This run uses the ASAP7 PDK with modified .lib files. The gates' delay, capacitance and power values were changed, so the results differ from those of the original ASAP7. The other PDK files (.lef, .gds, wire RC) are unchanged.

File: src/rtl/mem_port_arbiter.sv
// Round-robin arbiter sharing one fixed-latency single-port memory between
// the instruction-fetch port (read-only) and the data port (read/write).
//
// state   | meaning
// --------+----------------------------------------------------------
// IDLE    | no access in flight; grant sampled at the next edge
// WAIT    | access issued; latency down-counter runs to terminal count
// DONE    | winner's ack is high for this single cycle
module mem_port_arbiter #(
    parameter int ADDR_WIDTH  = 32,
    parameter int DATA_WIDTH  = 32,
    parameter int MEM_LATENCY = 2
) (
    input  logic                  clock,
    input  logic                  reset,
    input  logic                  if_req,
    input  logic [ADDR_WIDTH-1:0] if_addr,
    output logic                  if_ack,
    output logic [DATA_WIDTH-1:0] if_rdata,
    input  logic                  dm_req,
    input  logic                  dm_we,
    input  logic [ADDR_WIDTH-1:0] dm_addr,
    input  logic [DATA_WIDTH-1:0] dm_wdata,
    output logic                  dm_ack,
    output logic [DATA_WIDTH-1:0] dm_rdata,
    output logic                  mem_en,
    output logic                  mem_we,
    output logic [ADDR_WIDTH-1:0] mem_addr,
    output logic [DATA_WIDTH-1:0] mem_wdata,
    input  logic [DATA_WIDTH-1:0] mem_rdata,
    output logic                  busy,
    output logic                  grant_dm
);

    localparam int               CNT_W    = $clog2(MEM_LATENCY + 1);
    localparam logic [CNT_W-1:0] CNT_LOAD = CNT_W'(MEM_LATENCY);

    typedef enum logic [1:0] {
        ST_IDLE = 2'd0,
        ST_WAIT = 2'd1,
        ST_DONE = 2'd2
    } state_t;

    state_t                  state_q, state_d;
    logic [CNT_W-1:0]        cnt_q, cnt_d;
    logic                    last_grant_q, last_grant_d;
    logic                    grant_dm_q, grant_dm_d;
    logic                    op_we_q, op_we_d;
    logic                    mem_en_q, mem_en_d;
    logic                    mem_we_q, mem_we_d;
    logic [ADDR_WIDTH-1:0]   mem_addr_q, mem_addr_d;
    logic [DATA_WIDTH-1:0]   mem_wdata_q, mem_wdata_d;
    logic                    if_ack_q, if_ack_d;
    logic                    dm_ack_q, dm_ack_d;
    logic [DATA_WIDTH-1:0]   if_rdata_q, if_rdata_d;
    logic [DATA_WIDTH-1:0]   dm_rdata_q, dm_rdata_d;
    logic                    any_req;
    logic                    pick_dm;

    assign any_req = if_req | dm_req;
    // On a tie the port that did not win last time takes the grant.
    assign pick_dm = dm_req & (~if_req | ~last_grant_q);

    always_ff @(posedge clock) begin
        if (reset) begin
            state_q <= ST_IDLE;
        end else begin
            state_q <= state_d;
        end
    end

    always_comb begin
        state_d = state_q;
        case (state_q)
            ST_IDLE: if (any_req) state_d = ST_WAIT;
            ST_WAIT: if (cnt_q == '0) state_d = ST_DONE;
            ST_DONE: state_d = ST_IDLE;
            default: state_d = ST_IDLE;
        endcase
    end

    always_comb begin
        cnt_d        = cnt_q;
        last_grant_d = last_grant_q;
        grant_dm_d   = grant_dm_q;
        op_we_d      = op_we_q;
        mem_en_d     = 1'b0;
        mem_we_d     = 1'b0;
        mem_addr_d   = mem_addr_q;
        mem_wdata_d  = mem_wdata_q;
        if_ack_d     = 1'b0;
        dm_ack_d     = 1'b0;
        if_rdata_d   = if_rdata_q;
        dm_rdata_d   = dm_rdata_q;
        case (state_q)
            ST_IDLE: begin
                if (any_req) begin
                    grant_dm_d   = pick_dm;
                    last_grant_d = pick_dm;
                    op_we_d      = pick_dm & dm_we;
                    mem_en_d     = 1'b1;
                    mem_we_d     = pick_dm & dm_we;
                    mem_addr_d   = pick_dm ? dm_addr : if_addr;
                    mem_wdata_d  = pick_dm ? dm_wdata : '0;
                    cnt_d        = CNT_LOAD;
                end
            end
            ST_WAIT: begin
                if (cnt_q != '0) begin
                    cnt_d = cnt_q - CNT_W'(1);
                end else begin
                    if_ack_d = ~grant_dm_q;
                    dm_ack_d = grant_dm_q;
                    if (!op_we_q) begin
                        if (grant_dm_q) dm_rdata_d = mem_rdata;
                        else            if_rdata_d = mem_rdata;
                    end
                end
            end
            default: ;
        endcase
    end

    always_ff @(posedge clock) begin
        if (reset) begin
            cnt_q        <= '0;
            last_grant_q <= 1'b1;
            grant_dm_q   <= 1'b0;
            op_we_q      <= 1'b0;
            mem_en_q     <= 1'b0;
            mem_we_q     <= 1'b0;
            mem_addr_q   <= '0;
            mem_wdata_q  <= '0;
            if_ack_q     <= 1'b0;
            dm_ack_q     <= 1'b0;
            if_rdata_q   <= '0;
            dm_rdata_q   <= '0;
        end else begin
            cnt_q        <= cnt_d;
            last_grant_q <= last_grant_d;
            grant_dm_q   <= grant_dm_d;
            op_we_q      <= op_we_d;
            mem_en_q     <= mem_en_d;
            mem_we_q     <= mem_we_d;
            mem_addr_q   <= mem_addr_d;
            mem_wdata_q  <= mem_wdata_d;
            if_ack_q     <= if_ack_d;
            dm_ack_q     <= dm_ack_d;
            if_rdata_q   <= if_rdata_d;
            dm_rdata_q   <= dm_rdata_d;
        end
    end

    assign if_ack    = if_ack_q;
    assign dm_ack    = dm_ack_q;
    assign if_rdata  = if_rdata_q;
    assign dm_rdata  = dm_rdata_q;
    assign mem_en    = mem_en_q;
    assign mem_we    = mem_we_q;
    assign mem_addr  = mem_addr_q;
    assign mem_wdata = mem_wdata_q;
    assign busy      = (state_q != ST_IDLE);
    assign grant_dm  = grant_dm_q;

endmodule

File: config.mk
export PLATFORM = asap7
export DESIGN_NAME = mem_port_arbiter
export DESIGN_NICKNAME = d
export VERILOG_FILES = /design/src/rtl/mem_port_arbiter.sv
export SDC_FILE = /design/constraint.sdc
export NUM_CORES = 1
export LEC_CHECK = 0
export ABC_AREA = 1
export BC_NLDM_LIB_FILES = /design/modified/asap7sc7p5t_AO_RVT_FF_nldm_211120.lib /design/modified/asap7sc7p5t_INVBUF_RVT_FF_nldm_220122.lib /design/modified/asap7sc7p5t_OA_RVT_FF_nldm_211120.lib /design/modified/asap7sc7p5t_SIMPLE_RVT_FF_nldm_211120.lib /design/modified/asap7sc7p5t_SEQ_RVT_FF_nldm_220123.lib
export BUFFER_PORTS_ARGS = -buffer_cell BUFx2_ASAP7_75t_R
export CAP_MARGIN = 20
export CORE_UTILIZATION = 55
export CORNER = BC
export DETAILED_ROUTE_END_ITERATION = 10
export MAX_ROUTING_LAYER = M5
export PLACE_DENSITY = 0.85
export SYNTH_ARGS = -nofsm -noshare
export SYNTH_HDL_FRONTEND = slang
export SYNTH_SLANG_ARGS = --single-unit
File: constraint.sdc
# times in ps, capacitances in fF
create_clock -name clock -period 580 [get_ports clock]
set_clock_uncertainty 10 [all_clocks]
set_input_delay 0 -clock clock [delete_from_list [all_inputs] [get_ports clock]]
set_output_delay 0 -clock clock [all_outputs]
set_load 1 [all_outputs]
File: asap7_excerpts/config.mk
# Some lines of asap7/config.mk
# A value set with ?= is a default, which the design's own settings replace.
export DONT_USE_CELLS          = *x1p*_ASAP7* *xp*_ASAP7*
export DONT_USE_CELLS          += SDF* ICG*
export IO_PLACER_H             ?= M4
export IO_PLACER_V             ?= M5
export MIN_ROUTING_LAYER       ?= M2
export MIN_CLK_ROUTING_LAYER   ?= M4
export MAX_ROUTING_LAYER       ?= M7
File: asap7_excerpts/tech.lef
# Some lines of asap7/lef/asap7_tech_1x_201209.lef
LAYER M1
  TYPE ROUTING ;
  DIRECTION VERTICAL ;
  PITCH 0.036 ;
  WIDTH 0.018 ;
END M1
LAYER M2
  TYPE ROUTING ;
  DIRECTION HORIZONTAL ;
  WIDTH 0.018 ;
  PITCH 0.045 0.036 ;
END M2
LAYER M3
  TYPE ROUTING ;
  DIRECTION VERTICAL ;
  PITCH 0.036 ;
  WIDTH 0.018 ;
END M3
LAYER M4
  TYPE ROUTING ;
  DIRECTION HORIZONTAL ;
  PITCH 0.048 ;
  WIDTH 0.024 ;
END M4
LAYER M5
  TYPE ROUTING ;
  DIRECTION VERTICAL ;
  PITCH 0.048 ;
  WIDTH 0.024 ;
END M5
LAYER M6
  TYPE ROUTING ;
  DIRECTION HORIZONTAL ;
  PITCH 0.064 ;
  WIDTH 0.032 ;
END M6
LAYER M7
  TYPE ROUTING ;
  DIRECTION VERTICAL ;
  PITCH 0.064 ;
  WIDTH 0.032 ;
  TYPE ROUTING ;
  DIRECTION VERTICAL ;
END M7
# Some lines of asap7/lef/asap7sc7p5t_28_R_1x_220121a.lef
SITE asap7sc7p5t
  CLASS CORE ;
  SIZE 0.054 BY 0.270 ;
END asap7sc7p5t
File: asap7_excerpts/setRC.tcl
# Some lines of asap7/setRC.tcl
# Resistance in kohm and capacitance in fF, per um of wire. Final timing uses extracted values instead.
set_layer_rc -layer M2 -resistance 4.62311E-02 -capacitance 1.84542E-01
set_layer_rc -layer M3 -resistance 3.63251E-02 -capacitance 1.53955E-01
set_layer_rc -layer M4 -resistance 2.03083E-02 -capacitance 1.89434E-01
set_layer_rc -layer M5 -resistance 1.93005E-02 -capacitance 1.71593E-01
set_layer_rc -layer M6 -resistance 1.18619E-02 -capacitance 1.76146E-01
set_layer_rc -layer M7 -resistance 1.25311E-02 -capacitance 1.47030E-01
set_wire_rc -signal -resistance 3.23151E-02 -capacitance 1.73323E-01
set_wire_rc -clock -resistance 5.13971E-02 -capacitance 1.44549E-01
File: asap7_excerpts/modified/cells.lib
/* Modified .lib (not the original ASAP7 values) */
/* An excerpt, not the whole library; the values are the modified ones that the flow read. It holds,
   for a selection of cell families, the type with the most instances after synthesis of the first
   run. Some cells of the worst setup path after layout of the first run are included. Some of that
   path's arcs have their delay table, with only the index points near the path's slews and loads.
   Further tables are examples, with their first few index points only. Units and nominal
   conditions, the same in each file, are given once. Other cells, attributes and tables are
   omitted. */
/* /design/modified/asap7sc7p5t_INVBUF_RVT_FF_nldm_220122.lib (modified) */
library (asap7sc7p5t_INVBUF_RVT_FF_nldm_211120) {
  delay_model : table_lookup;
  capacitive_load_unit (1,ff);
  leakage_power_unit : "1pW";
  time_unit : "1ps";
  voltage_unit : "1V";
  nom_voltage : 0.77;
  lu_table_template (delay_template_7x7_x1) {
    variable_1 : input_net_transition;
    variable_2 : total_output_net_capacitance;
  }
  cell (BUFx2_ASAP7_75t_R) {
    area : 0.0729;
    leakage_power () {
      value : 116.551;
    }
    pin (Y) {
      direction : output;
      function : "A";
      max_capacitance : 92.16;
      timing () {
        related_pin : "A";
        timing_sense : positive_unate;
        timing_type : combinational;
        cell_fall (delay_template_7x7_x1) {
          index_1 ("10, 20");
          index_2 ("1.44, 2.88, 5.76");
          values ( \
            "23.7521, 27.2473, 33.2295", \
            "28.6906, 32.1995, 38.1859" \
          );
        }
      }
    }
    pin (A) {
      direction : input;
      capacitance : 0.732843;
      rise_capacitance : 0.732843;
      fall_capacitance : 0.732417;
    }
  }
  cell (INVx1_ASAP7_75t_R) {
    area : 0.04374;
    leakage_power () {
      value : 36.204;
    }
    pin (Y) {
      direction : output;
      function : "!A";
      max_capacitance : 46.08;
      timing () {
        related_pin : "A";
        timing_sense : negative_unate;
        timing_type : combinational;
        cell_rise (delay_template_7x7_x1) {
          index_1 ("5, 10");
          index_2 ("0.72, 1.44, 2.88");
          values ( \
            "6.48656, 8.95298, 13.7826", \
            "8.33247, 11.0532, 15.8611" \
          );
        }
      }
    }
    pin (A) {
      direction : input;
      capacitance : 0.738413;
      rise_capacitance : 0.738372;
      fall_capacitance : 0.738413;
    }
  }
}
/* /design/modified/asap7sc7p5t_OA_RVT_FF_nldm_211120.lib (modified) */
library (asap7sc7p5t_OA_RVT_FF_nldm_211120) {
  lu_table_template (delay_template_7x7_x1) {
    variable_1 : input_net_transition;
    variable_2 : total_output_net_capacitance;
  }
  cell (OAI21x1_ASAP7_75t_R) {
    area : 0.11664;
    leakage_power () {
      value : 112.637;
    }
    pin (Y) {
      direction : output;
      function : "(!A1 * !A2) + (!B)";
      max_capacitance : 46.08;
      timing () {
        related_pin : "A1";
        timing_sense : negative_unate;
        timing_type : combinational;
        cell_rise (delay_template_7x7_x1) {
          index_1 ("5, 10, 20");
          index_2 ("0.72, 1.44, 2.88");
          values ( \
            "11.3599, 14.2147, 19.738", \
            "13.603, 16.4129, 21.9532", \
            "17.3464, 20.822, 26.7567" \
          );
        }
      }
    }
    pin (A1) {
      direction : input;
      capacitance : 1.04094;
      rise_capacitance : 1.04094;
      fall_capacitance : 1.02893;
    }
    pin (A2) {
      direction : input;
      capacitance : 0.906293;
      rise_capacitance : 0.905192;
      fall_capacitance : 0.906293;
    }
    pin (B) {
      direction : input;
      capacitance : 1.15827;
      rise_capacitance : 1.15775;
      fall_capacitance : 1.15827;
    }
  }
}
/* /design/modified/asap7sc7p5t_SIMPLE_RVT_FF_nldm_211120.lib (modified) */
library (asap7sc7p5t_SIMPLE_RVT_FF_nldm_250407) {
  lu_table_template (delay_template_7x7) {
    variable_1 : input_net_transition;
    variable_2 : total_output_net_capacitance;
  }
  power_lut_template (power_template_7x7) {
    variable_1 : input_transition_time;
    variable_2 : total_output_net_capacitance;
  }
  cell (AND3x1_ASAP7_75t_R) {
    area : 0.08748;
    cell_leakage_power : 74.1546;
    leakage_power () {
      value : 74.1546;
    }
    pin (Y) {
      direction : output;
      function : "(A * B * C)";
      max_capacitance : 46.08;
      timing () {
        related_pin : "C";
        timing_sense : positive_unate;
        timing_type : combinational;
        cell_rise (delay_template_7x7) {
          index_1 ("40, 80, 160");
          index_2 ("0.72, 1.44, 2.88");
          values ( \
            "18.2421, 20.6022, 24.5996", \
            "20.596, 23.0176, 27.0471", \
            "23.7759, 26.369, 30.5867" \
          );
        }
      }
    }
    pin (A) {
      direction : input;
      capacitance : 0.640256;
      rise_capacitance : 0.639374;
      fall_capacitance : 0.640256;
    }
    pin (B) {
      direction : input;
      capacitance : 0.600198;
      rise_capacitance : 0.600198;
      fall_capacitance : 0.58925;
    }
    pin (C) {
      direction : input;
      capacitance : 0.632509;
      rise_capacitance : 0.632509;
      fall_capacitance : 0.620808;
    }
  }
  cell (NAND2x1_ASAP7_75t_R) {
    area : 0.08748;
    cell_leakage_power : 91.2785;
    leakage_power () {
      value : 91.2785;
    }
    pin (Y) {
      direction : output;
      function : "(!A) + (!B)";
      max_capacitance : 46.08;
      internal_power () {
        related_pin : "B";
        rise_power (power_template_7x7) {
          index_1 ("5, 10");
          index_2 ("0.72, 1.44");
          values ( \
            "0.230503, 0.252014", \
            "0.210232, 0.228896" \
          );
        }
      }
    }
    pin (A) {
      direction : input;
      capacitance : 1.24083;
      rise_capacitance : 1.24083;
      fall_capacitance : 1.20211;
    }
    pin (B) {
      direction : input;
      capacitance : 1.24263;
      rise_capacitance : 1.24078;
      fall_capacitance : 1.24263;
    }
  }
  cell (NAND2x2_ASAP7_75t_R) {
    area : 0.1458;
    pin (Y) {
      direction : output;
      function : "(!A) + (!B)";
      max_capacitance : 92.16;
      timing () {
        related_pin : "A";
        timing_sense : negative_unate;
        timing_type : combinational;
        cell_fall (delay_template_7x7) {
          index_1 ("40, 80, 160");
          index_2 ("5.76, 11.52");
          values ( \
            "15.5877, 22.6312", \
            "18.8103, 27.4697", \
            "21.841, 33.4287" \
          );
        }
      }
    }
    pin (A) {
      direction : input;
      capacitance : 2.41395;
      rise_capacitance : 2.41395;
      fall_capacitance : 2.34162;
    }
    pin (B) {
      direction : input;
      capacitance : 2.55502;
      rise_capacitance : 2.55064;
      fall_capacitance : 2.55502;
    }
  }
  cell (NOR2x1_ASAP7_75t_R) {
    area : 0.08748;
    cell_leakage_power : 61.4697;
    leakage_power () {
      value : 61.4697;
    }
    pin (Y) {
      direction : output;
      function : "(!A * !B)";
      max_capacitance : 46.08;
      timing () {
        related_pin : "B";
        timing_sense : negative_unate;
        timing_type : combinational;
        cell_fall (delay_template_7x7) {
          index_1 ("10, 20");
          index_2 ("0.72, 1.44");
          values ( \
            "6.88093, 8.80015", \
            "8.54598, 11.0837" \
          );
        }
      }
      internal_power () {
        related_pin : "B";
        rise_power (power_template_7x7) {
          index_1 ("5, 10");
          index_2 ("0.72, 1.44");
          values ( \
            "0.448738, 0.459109", \
            "0.437208, 0.445808" \
          );
        }
      }
    }
    pin (A) {
      direction : input;
      capacitance : 1.1766;
      rise_capacitance : 1.13697;
      fall_capacitance : 1.1766;
    }
    pin (B) {
      direction : input;
      capacitance : 1.19253;
      rise_capacitance : 1.19253;
      fall_capacitance : 1.19041;
    }
  }
  cell (OR2x2_ASAP7_75t_R) {
    area : 0.08748;
    cell_leakage_power : 91.8471;
    leakage_power () {
      value : 91.8471;
    }
    pin (Y) {
      direction : output;
      function : "(A) + (B)";
      max_capacitance : 92.16;
      timing () {
        related_pin : "A";
        timing_sense : positive_unate;
        timing_type : combinational;
        cell_rise (delay_template_7x7) {
          index_1 ("5, 10, 20");
          index_2 ("1.44, 2.88");
          values ( \
            "16.2834, 18.9685", \
            "18.0626, 20.7407", \
            "21.4159, 24.0939" \
          );
        }
      }
    }
    pin (A) {
      direction : input;
      capacitance : 0.510966;
      rise_capacitance : 0.499745;
      fall_capacitance : 0.510966;
    }
    pin (B) {
      direction : input;
      capacitance : 0.509117;
      rise_capacitance : 0.509117;
      fall_capacitance : 0.508609;
    }
  }
}
/* /design/modified/asap7sc7p5t_SEQ_RVT_FF_nldm_220123.lib (modified) */
library (asap7sc7p5t_SEQ_RVT_FF_nldm_220123) {
  lu_table_template (delay_template_7x7) {
    variable_1 : input_net_transition;
    variable_2 : total_output_net_capacitance;
  }
  power_lut_template (passive_power_template_7x1) {
    variable_1 : input_transition_time;
  }
  cell (DFFHQNx1_ASAP7_75t_R) {
    area : 0.2916;
    leakage_power () {
      value : 170.289;
    }
    pin (QN) {
      direction : output;
      function : "IQN";
      max_capacitance : 46.08;
      timing () {
        related_pin : "CLK";
        timing_sense : non_unate;
        timing_type : rising_edge;
        cell_rise (delay_template_7x7) {
          index_1 ("20, 40");
          index_2 ("1.44, 2.88, 5.76");
          values ( \
            "49.8822, 56.4715, 67.5044", \
            "54.3736, 60.9606, 71.9922" \
          );
        }
      }
    }
    pin (CLK) {
      direction : input;
      capacitance : 0.54289;
      rise_capacitance : 0.538147;
      fall_capacitance : 0.54289;
      internal_power () {
        when : "(!D * !QN)";
        fall_power (passive_power_template_7x1) {
          index_1 ("5, 10, 20");
          values ( \
            "0.481759, 0.47787, 0.474409" \
          );
        }
      }
    }
    pin (D) {
      direction : input;
      capacitance : 0.646204;
      rise_capacitance : 0.646204;
      fall_capacitance : 0.644026;
    }
    ff (IQN,IQNN) {
      clocked_on : "CLK";
      next_state : "!D";
    }
  }
}
The following results are with the modified .lib, not the original.
Cells and area after synthesis of the first run, for the excerpt's cell types --
Cells by type:
- INVx1 | number 203, area 8.879 sq um
- NOR2x1 | number 153, area 13.384 sq um
- DFFHQNx1 | number 139, area 40.532 sq um
- NAND2x1 | number 120, area 10.498 sq um
- AND3x1 | number 68, area 5.949 sq um
- BUFx2 | number 36, area 2.624 sq um
- OAI21x1 | number 18, area 2.100 sq um
- OR2x2 | number 16, area 1.400 sq um
- NAND2x2 | number 4, area 0.583 sq um
- types not in the excerpt (10) | number 178, area 26.827 sq um
- all cells | number 935, area 112.776 sq um

Worst setup path after layout of the first run, arc by arc --
Extracted parasitics: loads include the wires, and delays are computed at the effective capacitance, not at the whole load.
Start of the path: path type register to register, clock arrival at the launching flip-flop 111.8 ps
Arc by arc:
- DFFHQNx1 | pins CLK->QN, edge in and out rise->rise, wire delay to the input 0.0 ps, slew at the input 20.1 ps, load 5.60 fF, arc delay 66.6 ps, arrival at the output 178.4 ps
- NAND2x2 | pins A->Y, edge in and out rise->fall, wire delay to the input 0.8 ps, slew at the input 51.2 ps, load 7.12 fF, arc delay 17.7 ps, arrival at the output 196.9 ps
- NOR2x2 | pins B->Y, edge in and out fall->rise, wire delay to the input 0.9 ps, slew at the input 28.8 ps, load 46.28 fF, arc delay 60.0 ps, arrival at the output 257.8 ps
- BUFx3 | pins A->Y, edge in and out rise->rise, wire delay to the input 4.1 ps, slew at the input 149.8 ps, load 34.72 fF, arc delay 93.6 ps, arrival at the output 355.5 ps
- AND3x1 | pins C->Y, edge in and out rise->rise, wire delay to the input 3.5 ps, slew at the input 123.1 ps, load 1.14 fF, arc delay 23.7 ps, arrival at the output 382.8 ps
- BUFx2 | pins A->Y, edge in and out rise->rise, wire delay to the input 0.1 ps, slew at the input 11.6 ps, load 1.91 fF, arc delay 24.5 ps, arrival at the output 407.4 ps
- NOR2x1 | pins B->Y, edge in and out rise->fall, wire delay to the input 0.3 ps, slew at the input 14.4 ps, load 1.11 fF, arc delay 8.8 ps, arrival at the output 416.5 ps
- BUFx2 | pins A->Y, edge in and out fall->fall, wire delay to the input 0.1 ps, slew at the input 14.5 ps, load 1.44 fF, arc delay 25.9 ps, arrival at the output 442.5 ps
- NOR2x1 | pins B->Y, edge in and out fall->rise, wire delay to the input 0.1 ps, slew at the input 11.3 ps, load 0.92 fF, arc delay 7.9 ps, arrival at the output 450.6 ps
- BUFx2 | pins A->Y, edge in and out rise->rise, wire delay to the input 0.1 ps, slew at the input 22.1 ps, load 2.84 fF, arc delay 30.8 ps, arrival at the output 481.5 ps
At the end point: data arrival time 482.5 ps, required time 667.5 ps, setup slack 185.0 ps

The following results are with the modified .lib, not the original.
==> results of run 1 <==
==> final cells by class <==
cell class                 instances  area (um^2)  share of cell area (%)
clock buffer                      20         3.98                    2.22
clock inverter                    11         1.18                   0.660
inverter                         205         9.00                    5.03
multi-input combinational        534         58.6                    32.7
sequential                       139         40.5                    22.7
tap                              104         3.03                    1.69
timing repair buffer             853         62.6                    35.0
==> how the worst min path moves through the flow <==
stage,start,end,cells after the start,slack [ps]
final,dm_addr[3],mem_addr[3],7,-49
after global routing,if_addr[13],mem_addr[13],6,-51
after CTS,mem_rdata[28],if_rdata[28],3,-98
after detailed placement,dm_we,mem_we,3,17
after global placement,dm_we,mem_we,3,16
after floorplan,dm_we,mem_we,2,-5
==> state kept, by name (all words and copies together), names as in the netlist, 2 cells and up <==
register and cells:
mem_addr 32, dm_rdata 32, cnt_q 2, mem_wdata 32
state_q 2, if_rdata 32
==> where the power goes <==
group	internal, mW	switching (mW)	leakage [nW]
sequential	0.268	0.0167	25.6
combinational	0.125	0.236	108
clock	0.129	0.184	5.88
total	0.522	0.437	140
==> cell usage in the layout, fill, tap and decap left out, types with 3 or more instances in the layout <==
master | netlist | layout
NOR2x2 | 3 | 3
BUFx10 | 0 | 17
AND2x2 | 3 | 3
NAND2x1 | 120 | 119
INVx4 | 0 | 5
OAI21x1 | 18 | 18
NAND3x1 | 64 | 64
OR2x2 | 16 | 16
INVx3 | 0 | 4
DFFHQNx1 | 139 | 139
NOR3x1 | 82 | 82
INVx1 | 203 | 203
BUFx2 | 36 | 839
BUFx6f | 4 | 4
NAND2x2 | 4 | 5
BUFx3 | 16 | 10
NOR2x1 | 153 | 153
AND3x1 | 68 | 68
==> metal layers <==
| layer | share of wire, % | routed length, um | up-vias |
|---|---|---|---|
| M1 | - | - | 4417 |
| M2 | 27 | 1210 | 6238 |
| M3 | 55 | 2430 | 1125 |
| M4 | 12 | 531 | 235 |
| M5 | 5.8 | 257 | 0 |
| M6 | 0 | 0 | 0 |
| M7 | 0 | 0 | - |
==> critical path, cell delays in order (launching register included) <==
cell      delay [ps]
DFFHQNx1          67
NAND2x2           18
NOR2x2            60
BUFx3             94
AND3x1            24
BUFx2             24
NOR2x1             9
BUFx2             26
NOR2x1             8
BUFx2             31
==> cells by family after synthesis <==
| group | share of synthesized area (%) |
|---|---|
| and+or+nand+nor | 49.9 |
| buffers and inverters | 12.2 |
| DFF | 35.9 |
| AOI/OAI and AO/OA | 2.04 |
==> implementation parameters, run 1 <==
Parameter                              Value

Outcome
  Outcome ... finished, violations left
  Violated checks ... negative hold slack

Clocking
  Worst-skew pair later-pin latency ... 113 ps
  Clock Tree Root ... BUFx4
  Htree depth ... 4
  Resized cells post-CTS ... 0
  TritonCTS Buffers ... 17
  Hold buffer count at cts ... 262
  Clock-pin slew on the worst setup and hold paths ... 23 ps
  TritonCTS clock tree ... done
  Post CTS Setup Buffer Count ... 0
  Max clock buf depth ... 2
  Number of clock sinks seen by CTS ... 139

Synthesis
  Post-synth top flop ... DFFHQNx1
  Number of distinct library cell variants in the gate-level netlist after synthesis ... 19
  Mapped Nets ... 1068
  Ys Warns ... 1
  Yosys top cell by area ... DFFHQNx1
  Async set-reset flop share out of synthesis ... 0%
  Portion of synthesized cell area occupied by the leading cell type ... 35.9%
  Top cells by area in the synthesized netlist ... DFFHQNx1 (36%), NOR2x1 (12%), NOR3x1 (12%)
  Share of synthesized area occupied by flip-flops and latches ... 35.9%
  Most frequent cell after synthesis ... INVx1
  Post-Synthesis Cells ... 935
  Cell area after synthesis ... 113 um^2
  Avg Cell Area, Syn ... 0.121 um^2
  Count of state elements after synthesis ... 139
  Top cells by count, synth ... INVx1 (203), NOR2x1 (153), DFFHQNx1 (139)

Drt
  Ratio of routed vias to standard cells ... 6.44
  Post-DR wirelength/cell ... 2.38 um
  Number of remaining DRC errors ... 0
  Starting DRC count in detailed routing ... 233
  Via count ... 12000
  Wirelength, routed ... 4.43 mm
  Number of nets with antenna violations after routing ... 0
  Detailed-router iteration count before antenna repair ... 4

Pwr
  Pwr/cell area ... 5360 nW/um^2
  Largest voltage drop on the vdd net ... 2.19 mV
  Design Power ... 959 uW
  Leakage power summed over all cells ... 140 nW

Placed design
  Estimated wirelength of the detail-placed design ... 1.74 mm
  Placed insts ... 1261
  Final weighted congestion of routability-driven global placement ... 0.602
  Number of port buffers ... 266
  Cell area after placement ... 132 um^2
  Worst slack at placement ... 216 ps

Global route
  Highest-utilization routing layer at the global route stage ... M3
  Maximum number of pins on one net before global-route repair ... 41
  M2 demand-to-capacity share in global routing ... 27.4%
  M4 demand-to-capacity share in global routing ... 6.33%
  M3 layer usage reported by global route ... 31.3%
  Remaining global-route overflow ... 0
  Tot GR Track Use ... 18.6%
  Vias in the first global route ... 9710
  Global-route wire length before repair ... 4.85 mm

Cells and area
  Fraction of final layout cells with drive strength greater than 1 ... 52.0%
  Count of non-filler cells in the finished layout ... 1866
  Finished layout cell area ... 179 um^2
  Utilization after layout ... 89.4%
  Number of nets in the finished design ... 1883
  Area growth from synthesis to layout ... 58.7%
  Number of antenna repair diodes ... 0
  Filler Cells Inserted ... 560

Setup path
  Critical R2R Launch ... state_q[1]
  Critical path type ... reg2reg
  Setup crit end kind ... flip-flop
  Logic depth of the worst register-to-register path ... 9
  Startpoint of the most critical setup path ... state_q[1]
  Worst Setup EP ... mem_wdata[27]
  Flop-to-flop setup slack ... 185 ps
  Arrival time at the worst endpoint ... 482 ps
  Worst path required time ... 668 ps
  Destination of the worst register-to-register timing path ... mem_wdata[27]
  Critical path startpoint category ... flip-flop
  Critical Path Fanout Max ... 40

Hold path
  Worst min-delay path category ... in2reg

STA
  Endpoints failing setup ... 0
  Fin. max-slew vios ... 0
  Fmax ... 2530 MHz
  Final number of hold-violating endpoints ... 67
  Final hold slack ... -48.7 ps
  Total Neg Setup Slack ... 0 ps
  Unrepaired setup endpoints after global routing ... no
  Fin crit period ... 395 ps
  Worst Max-Slew Pin Slew ... 222 ps
  Worst setup slack after layout ... 185 ps
  Final period util ... 68.1%
  Relative slew margins ... 30.5%

Job
  # Max-Cap Violations ... 0

Floorplan
  I/O pins ... 267
  Height of the die ... 16.3 um
  Initial core utilization ... 56.3%
  Std cell rows ... 52
  Chip Width ... 16.3 um
  Area of the core ... 200 um^2
  Die Area ... 266 um^2
Power figures use the tool's default switching activity.
==> run 2, diff against run 1 <==
CORE_UTILIZATION = 48   (was 55)
PLACE_DENSITY = 0.79   (was 0.85)
clock period = 344 ps   (was 580 ps; I/O delays follow)
The following results are with the modified .lib, not the original.
==> implementation parameters, run 2 (synthesized netlist as in run 1, its figures left out) <==
Parameter                              Value

STA
  Final period util ... 97.9% (+30 points)
  Final hold slack ... -86.8 ps (-38.1 ps)
  Final number of hold-violating endpoints ... 29 (-57%)
  Fin crit period ... 337 ps (-58.2 ps)
  Relative slew margins ... 34.6% (+4.0 points)
  Fin. max-slew vios ... 0 (unchanged)
  Endpoints failing setup ... 0 (unchanged)
  Fmax ... 2970 MHz (+17%)
  Total Neg Setup Slack ... 0 ps (unchanged)
  Worst Max-Slew Pin Slew ... 209 ps (-12.9 ps)

Clocking
  TritonCTS Buffers ... 17 (unchanged)
  Worst-skew pair later-pin latency ... 112 ps (about the same)
  Number of clock sinks seen by CTS ... 139 (unchanged)
  Max clock buf depth ... 2 (unchanged)
  Post CTS Setup Buffer Count ... 0 (unchanged)
  Htree depth ... 4 (unchanged)
  Clock Tree Root ... BUFx4
  Clock-pin slew on the worst setup and hold paths ... 23 ps (about the same)
  TritonCTS clock tree ... done

Setup path
  Setup crit end kind ... flip-flop
  Critical Path Fanout Max ... 32 (-20%)
  Critical path type ... reg2reg
  Worst path required time ... 431 ps (-236 ps)
  Critical path startpoint category ... flip-flop
  Arrival time at the worst endpoint ... 424 ps (-59 ps)

Outcome
  Outcome ... finished, violations left
  Violated checks ... negative hold slack

Placed design
  Number of port buffers ... 266 (unchanged)
  Placed insts ... 1272 (+0.87%)
  Cell area after placement ... 132 um^2 (+0.38%)
  Estimated wirelength of the detail-placed design ... 1.77 mm (+1.6%)
  Final weighted congestion of routability-driven global placement ... 0.593 (-1.5%)

Floorplan
  Height of the die ... 17.3 um (+6.2%)
  Die Area ... 300 um^2 (+13%)
  I/O pins ... 267 (unchanged)
  Initial core utilization ... 48.8% (-7.5 points)
  Area of the core ... 231 um^2 (+15%)
  Std cell rows ... 56 (+7.7%)
  Chip Width ... 17.3 um (+6.2%)

Cells and area
  Most common cell after layout, fill and taps aside ... BUFx2
  Count of non-filler cells in the finished layout ... 1882 (+0.86%)
  Number of nets in the finished design ... 1890 (+0.37%)
  Finished layout cell area ... 181 um^2 (+0.95%)
  Number of antenna repair diodes ... 0 (unchanged)
  Area growth from synthesis to layout ... 60.2%
  Highest-count cells in the layout ignoring fill and taps ... BUFx2 (844), INVx1 (203), NOR2x1 (153), DFFHQNx1 (139), NAND2x1 (119)
  Fraction of final layout cells with drive strength greater than 1 ... 52.2% (+0.22 points)

Global route
  Global-route wire length before repair ... 4.57 mm (-5.6%)
  Maximum number of pins on one net before global-route repair ... 65 (+59%)
  Remaining global-route overflow ... 0 (unchanged)
  Tot GR Track Use ... 15.3% (-3.3 points)
  Vias in the first global route ... 9393 (-3.3%)

Drt
  Ratio of routed vias to standard cells ... 6.11 (-5.1%)
  Post-DR wirelength/cell ... 2.07 um (-13%)
  Via count ... 11500 (-4.2%)
  Number of remaining DRC errors ... 0 (unchanged)
  Number of nets with antenna violations after routing ... 0 (unchanged)
  Wirelength, routed ... 3.90 mm (-12%)
  Detailed-router iteration count before antenna repair ... 4 (unchanged)
  Starting DRC count in detailed routing ... 186 (-20%)

Pwr
  Largest voltage drop on the vdd net ... 4.77 mV (+120%)
  Pwr/cell area ... 8900 nW/um^2 (+66%)
  Leakage power summed over all cells ... 140 nW (about the same)

Hold path
  Worst min-delay path category ... in2reg

Job
  # Max-Cap Violations ... 0 (unchanged)
-- run 2: changes by cell type in the layout (fill, tap and decap cells not counted), sizes merged --
| cell | previous run | this run |
|---|---|---|
| BUF | 873 | 880 |
| INV | 215 | 213 |
| CKINVDC | 1 | 4 |
-- run 2: report_power, final --
group	total [mW]	leakage (nW)	internal (mW)	switching [mW]
combinational	0.586	108	0.202	0.384
clock	0.545	6.22	0.228	0.317
sequential	0.477	25.6	0.452	0.0254
total	1.61	140	0.882	0.726
-- run 2: critical path, cell delays in order, from the launching register on --
cell	delay (ps)
DFFHQNx1	55
NOR2x1	15
BUFx3	81
NOR3x1	24
BUFx2	35
NOR2x1	9
BUFx2	27
NAND2x1	7
BUFx2	24
NAND2x1	10
-- run 2: final timing paths --
check,from,to,slack [ps],depth (start not counted)
hold reg to reg,dm_rdata[7],dm_rdata[7],40,2
setup reg to reg,last_grant_q,mem_addr[9],7,9
setup / recovery,last_grant_q,mem_addr[9],7,9
hold / removal,dm_addr[20],mem_addr[20],-87,5
-- run 2: area by class of cell --
type,count,area [um^2]
sequential,139,40.5
clock buffer,20,4.08
timing repair buffer,860,63.2
multi-input combinational,534,58.6
clock inverter,12,2.00
tap,112,3.27
inverter,205,9.00
fill,836,50.4
-- run 2: through the flow --
stage / power [mW] / setup slack [ps] / utilization, % / hold slack [ps]
after CTS: 1.51 / 20.4 / 68.2 / -97.9
after floorplan: 0.828 / 103 / - / -5.25
after global placement: 0.922 / 84.3 / 57.3 / 16.3
final: 1.61 / 7.28 / 78.2 / -86.8
after global routing: 1.65 / -0.470 / 78.2 / -90.3
after detailed placement: 0.924 / 82.9 / 57.3 / 17.8
-- run 2: what timing repair did --
item | in CTS | in global routing
gates resized for setup | 0 | 0
hold buffers | 263 | 315
endpoints found under the hold margin | 139 | 111
-- run 2: per-layer routing --
metal / global-route usage [%] / share of wire, % / routed length, um / vias up
M3: 24.1 / 53 / 2070 / 928
M7: - / 0 / 0 / -
M4: 5.15 / 11 / 420 / 191
M6: - / 0 / 0 / 0
M2: 24.6 / 31 / 1220 / 5954
M1: - / - / - / 4432
M5: 3.62 / 4.8 / 189 / 0
